--- src/rtl/imem_fetch_unit.sv ---
// Clocked instruction store: valid/ready fetch port with a 1-cycle registered read,
// word-write loader gated by a BOOT/RUN mode FSM, flush, fault reporting and a handoff counter.
module imem_fetch_unit #(
  parameter int          DEPTH_BYTES = 256,
  parameter int          ADDR_W      = 64,
  parameter int          BOOT_LOAD   = 1,
  parameter logic [31:0] NOP_WORD    = 32'h00000013,
  localparam int         LD_AW       = $clog2(DEPTH_BYTES / 4)
) (
  input  logic              clk,
  input  logic              reset,
  input  logic              req_valid,
  output logic              req_ready,
  input  logic [ADDR_W-1:0] req_addr,
  output logic              resp_valid,
  input  logic              resp_ready,
  output logic [31:0]       resp_inst,
  output logic [ADDR_W-1:0] resp_addr,
  output logic [1:0]        resp_fault,
  input  logic              flush,
  input  logic              ld_en,
  input  logic [LD_AW-1:0]  ld_word_addr,
  input  logic [31:0]       ld_data,
  input  logic              ld_done,
  output logic              booting,
  output logic [31:0]       fetch_count
);

  localparam int                WORDS     = DEPTH_BYTES / 4;
  localparam logic [ADDR_W-1:0] LAST_ADDR = ADDR_W'(DEPTH_BYTES - 4);

  typedef enum logic {ST_BOOT, ST_RUN} state_t;

  state_t            state;
  logic [31:0]       mem [WORDS];
  logic              vld_p1;
  logic [31:0]       inst_p1;
  logic [ADDR_W-1:0] addr_p1;
  logic [1:0]        fault_p1;
  logic              accept;
  logic [1:0]        fault_p0;

  // Misalignment takes priority; the range test uses the full address width so
  // high address bits can never alias back into the store.
  function automatic logic [1:0] fetch_fault(input logic [ADDR_W-1:0] a);
    if (a[1:0] != 2'b00) return 2'b01;
    if (a > LAST_ADDR)   return 2'b10;
    return 2'b00;
  endfunction

  assign req_ready = (state == ST_RUN) & ~ld_en & (~vld_p1 | resp_ready | flush);
  assign accept    = req_valid & req_ready;
  assign fault_p0  = fetch_fault(req_addr);

  // Loader writes are never reset so memory survives a reset pulse
  always_ff @(posedge clk) begin
    if (ld_en) mem[ld_word_addr] <= ld_data;
  end

  always_ff @(posedge clk) begin
    if (!reset) begin
      state   <= (BOOT_LOAD != 0) ? ST_BOOT : ST_RUN;
      booting <= (BOOT_LOAD != 0);
    end else if (state == ST_BOOT && ld_done) begin
      state   <= ST_RUN;
      booting <= 1'b0;
    end
  end

  // ---- p0 -> p1: registered read / response hold ----
  always_ff @(posedge clk) begin
    if (!reset) begin
      vld_p1      <= 1'b0;
      inst_p1     <= '0;
      addr_p1     <= '0;
      fault_p1    <= 2'b00;
      fetch_count <= '0;
    end else begin
      if (vld_p1 && resp_ready && !flush) fetch_count <= fetch_count + 32'd1;
      if (accept) begin
        vld_p1   <= 1'b1;
        addr_p1  <= req_addr;
        fault_p1 <= fault_p0;
        inst_p1  <= (fault_p0 == 2'b00) ? mem[req_addr[LD_AW+1:2]] : NOP_WORD;
      end else if (resp_ready || flush) begin
        vld_p1 <= 1'b0;
      end
    end
  end

  assign resp_valid = vld_p1;
  assign resp_inst  = inst_p1;
  assign resp_addr  = addr_p1;
  assign resp_fault = fault_p1;

endmodule

--- config.mk ---
export PLATFORM = ihp-sg13g2
export DESIGN_NAME = imem_fetch_unit
export DESIGN_NICKNAME = d
export VERILOG_FILES = /design/src/rtl/imem_fetch_unit.sv
export SDC_FILE = /design/constraint.sdc
export NUM_CORES = 2
export LEC_CHECK = 0
export BUFFER_PORTS_ARGS = -buffer_cell sg13g2_buf_2
export CAP_MARGIN = 5
export CORE_MARGIN = 25
export CORE_UTILIZATION = 55
export CTS_CLUSTER_SIZE = 5
export DETAILED_ROUTE_END_ITERATION = 8
export GPL_TIMING_DRIVEN = 0
export PLACE_DENSITY = 0.83
export SLEW_MARGIN = 20
export SYNTH_ARGS = -nofsm -noshare
export SYNTH_HDL_FRONTEND = slang
export SYNTH_SLANG_ARGS = --single-unit
export TNS_END_PERCENT = 100
--- constraint.sdc ---
create_clock -name clk -period 1.81 [get_ports clk]
set_clock_uncertainty 0.15 [all_clocks]
set_input_delay 0 -clock clk [delete_from_list [all_inputs] [get_ports clk]]
set_output_delay 0 -clock clk [all_outputs]
set_load 0.03 [all_outputs]
# After elaboration in Yosys (flattened, before gate mapping)
# Memory sizes are Yosys's and may differ from the RTL's.
# Index checks and enable logic that the tools add are counted.
[word_totals]
regBits = 133
ram_bits = 2048
input_bits = 109
out_inout_bits = 133
wordCells = 38
memories = 1
[op_classes]
n_addsub = 1
order_cmp = 1
n_mux = 12
n_bitwise = 8
n_reduce_logical = 8
[memory_table]
columns = ["memory", "depth", "width", "read_ports", "rd_ports_with_merged_regs", "write_ports", "line_no", "text"]
rows = [
  ["mem", 64, 32, 1, 0, 1, "35", "logic [31:0] mem [WORDS];"],
]
[op_table]
columns = ["cell", "n"]
rows = [
  ["$gt A64 B8 Y1 const B", 1],
  ["$add A32 B1 Y32 const B", 1],
  ["$mux W32", 1],
  ["$mux W2", 4],
  ["$mux W1", 7],
  ["$reduce_bool A2 Y1", 2],
  ["$and A1 B1 Y1", 3],
  ["$logic_and A1 B1 Y1", 3],
  ["$not A1 Y1", 3],
  ["$logic_not A2 Y1", 1],
  ["$or A1 B1 Y1", 2],
  ["$logic_not A1 Y1", 1],
  ["$logic_or A1 B1 Y1", 1],
]

# Depth between registers and ports, before layout
[logic_depth]
word_depth = 7
ltp_mapped = 11
depth_no_buf = 6

# Worst setup path before layout
# OpenSTA, ideal clock, no wires.
[synth_timing]
kind = "register to register"
startpoint = "reg fetch_count[3]"
endpoint = "reg fetch_count[25]"
arrival_ns = 1.376
t_required_ns = 1.543
path_slack_ns = 0.166
path_stages_with_launch = 10
period_less_slack_ns = 1.644
cell_sequence = "dfrbpq_1 -> buf_8 -> nand4_1 -> or3_2 -> buf_1 -> nor4_1 -> buf_2 -> nand4_1 -> xnor2_1 -> and2_1"
[synth_via]
elab_chain_cells = 1
[synth_rtl]
columns = ["item", "line_no", "text"]
rows = [
  ["from (decl)", "26", "output logic [31:0] fetch_count"],
  ["from (signal assigned)", "79", "if (vld_p1 && resp_ready && !flush) fetch_count <= fetch_count + 32'd1;"],
  ["$add A32 B1 Y32", "79", ""],
]
# Every way passes these cells.
# A chain may end at the register's enable or synchronous reset.

# Worst setup path in the final report
[layout_timing]
startpoint = "in req_addr[4]"
endpoint = "reg inst_p1[31], in the netlist resp_inst[31]"
[layout_via]
elab_chain_cells = 7
[layout_rtl]
columns = ["item", "line_no", "text"]
rows = [
  ["from (decl)", "14", "input logic [ADDR_W-1:0] req_addr,"],
  ["$gt A64 B8 Y1", "47", "if (a > LAST_ADDR) return 2'b10;"],
  ["$mux W1 (2 in series)", "47", ""],
  ["$mux W2", "48", "return 2'b00;"],
  ["$mux W2", "47", ""],
  ["$logic_not A2 Y1", "84", "inst_p1 <= (fault_p0 == 2'b00) ? mem[req_addr[LD_AW+1:2]] : NOP_WORD;"],
  ["$mux W32 *", "84", ""],
  ["to (signal assigned)", "84", ""],
  ["to (decl)", "37", "logic [31:0] inst_p1;"],
]
# Mark *: on every way between the ends. The rest lies on a longest branch, timed or not. The select of a mux whose other input is x is not followed.

==> impl_metrics.env <==
export IMPL_outcome="complete, but fails checks"
export IMPL_violations="fanout limit, setup timing"
export IMPL_path_max_fanout=8
export IMPL_synth_seq_cells=2181
export IMPL_fmax_mhz=430
export IMPL_slowest_delay_ps=440
export IMPL_track_usage_pct=21.9
export IMPL_routabilityCongestion=0.624
export IMPL_clock_root_buffer="buf_16"
export IMPL_power_frac_comb_pct=8.2
export IMPL_rows=152
export IMPL_layoutNonFillerInstCount=10887
export IMPL_cts_htree_levels=6
export IMPL_clock_sinks=2181
export IMPL_clock_path_buffers=4
export IMPL_slew_headroom_pct=66.5
export IMPL_p_switching_mw=27.6
export IMPL_antenna_found_initial=16
export IMPL_io_pins=242
export IMPL_setup_viol=1022
export IMPL_yosys_area_top_type="dfrbpq_1"
export IMPL_grt_pass1_vias=77020
export IMPL_cap_violations=0
export IMPL_ant_nets=0
export IMPL_drv_slew=0
export IMPL_synthTopCellsByCount="mux2_1 (2190), dfrbpq_1 (2181), buf_1 (417)"
export IMPL_tightest_slew_ps=840
export IMPL_critical_path_top_delay_family="buffers and inverters"
export IMPL_path_clk_slew_ps=30
export IMPL_fin_crit_ps=2330
export IMPL_hp_class="in2reg"
export IMPL_die_x_um=627
export IMPL_wire_per_inst_um=65.3
export IMPL_crit_path_end_kind="flop"
export IMPL_required_ps=1990
export IMPL_fin_nets=10975
export IMPL_hp_start="ld_data[6]"
export IMPL_core_area_um2=331000
export IMPL_io_buffers=194
export IMPL_layout_area_overhead_vs_synth_pct=29.2
export IMPL_finalCritPeriodShare_pct=129
export IMPL_p_leak_nw=8200
export IMPL_tns_ps=-74790
export IMPL_cpMostUsedCell="buf_4"
export IMPL_switching_share_pct=18.5
export IMPL_synth_cell_types=33
export IMPL_clkPwrFrac_pct=40.9
export IMPL_dp_cells=10096
export IMPL_drv_fanout=4
export IMPL_hpwlAfterDp_um=508000
export IMPL_hold_violations=0
export IMPL_peakVddDrop_mv=20.9
export IMPL_vias_per_cell=7.69
export IMPL_worstSetupPathType="in2reg"
export IMPL_r2r_start="resp_valid"
export IMPL_drcViolationCount=0
export IMPL_yosysMostFrequentCell="mux2_1"
export IMPL_synthTopCellsByArea="dfrbpq_1 (58%), mux2_1 (22%), mux4_1 (8.6%)"
export IMPL_yosys_warnings=1
export IMPL_syn_area_um2=183000
export IMPL_grt_pass1_wl_um=894000
export IMPL_fin_hold_ws_ps=140
export IMPL_nWellTaps=0
export IMPL_syn_avg_cell_area_um2=25.8
export IMPL_arrival_ps=2510
export IMPL_rsz0062_at_grt="true"
export IMPL_power_density_nw_per_um2=631
export IMPL_numCtsBuffers=518
export IMPL_fin_ws_ps=-517
export IMPL_syn_inst=7084
export IMPL_dieArea_um2=393000
export IMPL_start_util_pct=55.3
export IMPL_grt_max_degree=17
export IMPL_p_int_mw=122
export IMPL_crit_path_start="req_addr[4]"
export IMPL_p_total_mw=149
export IMPL_routed_wl_um=711000
export IMPL_final_util_pct=71.5
export IMPL_cts_tree="built"
export IMPL_startpoint_type="primary input"
export IMPL_ys_flop_type="dfrbpq_1"
export IMPL_critical_path_slowest_cell="a22oi_1"
export IMPL_clock_latency_ps=490
export IMPL_die_h_um=627
export IMPL_p_seq_share_pct=50.8
export IMPL_num_vias=83734
export IMPL_seq_area_frac_synth_pct=58.4
export IMPL_path_cells="buf_2, buf_4, buf_4, buf_4, buf_4, buf_4, mux4_1, a22oi_1, nand4_1, a22oi_1, nand2_1"
export IMPL_synth_top_area_share_pct=58.4
export IMPL_drt_first_iter_violations=11332
export IMPL_grt_overflow=0
export IMPL_worst_path_buf_inv=6
export IMPL_first_pass_iters=5
export IMPL_layout_drive_gt1_share_pct=14.0
[path summary, 6_finish.rpt]
path | endpoint | slack, ps | depth (start not counted)
setup reg to reg | resp_inst[31] | -240 | 10
setup / recovery | resp_inst[31] | -520 | 11
hold reg to reg | resp_inst[31] | 140 | 2
hold / removal | mem[56][6] | 140 | 4
[registers in the layout, summed over array words and instances (netlist names)]
| register | cells |
|---|---|
| booting | 1 |
| fetch_count | 32 |
| mem | 2048 |
| resp_addr | 64 |
| resp_fault | 2 |
| resp_inst | 32 |
| resp_valid | 1 |
| state | 1 |
[through the flow]
step | area (µm²) | setup slack [ps]
after floorplan | 199000 | 166
after global placement | 201000 | -1150
after detailed placement | 205000 | -3320
after CTS | 235000 | -177
after global routing | 237000 | -235
final | 237000 | -517
[cell families after synthesis]
group | synth area share, %
buf+inv | 4.11
mux | 30.3
simple gates | 4.37
other cells | 0.00397
compound gates | 2.62
xor+xnor | 0.198
flops | 58.4
[power by group through the flow]
stage	sequential (mW)	clock (mW)	combinational (mW)
after floorplan	75.0	0	7.11
after global placement	75.6	0	9.82
after detailed placement	75.9	0	10.7
after CTS	75.5	59.6	11.3
after global routing	76.1	62.0	12.4
final	75.9	61.1	12.3
[placed cells by master, fill, tap and decap left out, types with 137 or more instances in the layout]
cell,Yosys,layout
o21ai_1,150,150
mux2_1,2190,2190
nand2b_1,137,137
tiehi,1,2181
buf_1,417,800
dlygate4sd3_1,0,203
nand2_1,278,260
buf_4,88,175
a22oi_1,145,145
buf_16,0,546
buf_2,337,618
nor2_1,225,209
mux4_1,413,413
dfrbpq_1,2181,2179
[timing repair]
item | in CTS | in global routing
endpoints found under the hold margin | 711 | 5
pin swaps | 48 | 47
hold buffers | 204 | 5
resized for setup | 491 | 194
setup endpoints to repair | 96 | 509
setup buffers | 33 | 24
[worst min-delay path, stage by stage]
cell and delay [ps]:
dlygate4sd3_1 360, buf_1 90, buf_1 140, mux2_1 140
[final cells by class]
class	count	area (µm²)
sequential	2181	107000
antenna	10	54.4
timing repair buffer	1089	12500
inverter	22	122
clock inverter	1	5.44
fill	11783	94400
multi-input combinational	4036	68900
buffer	837	8160
tie	2181	15800
clock buffer	530	24000
[per-layer routing]
layer	vias up	track usage [%]	wire length, µm
Metal5	-	3.06	35400
Metal4	1408	8.84	124000
Metal3	8601	33.6	289000
Metal2	40416	43.3	263000
Metal1	33309	-	-
Note: power is estimated with default switching activity, not from simulation.
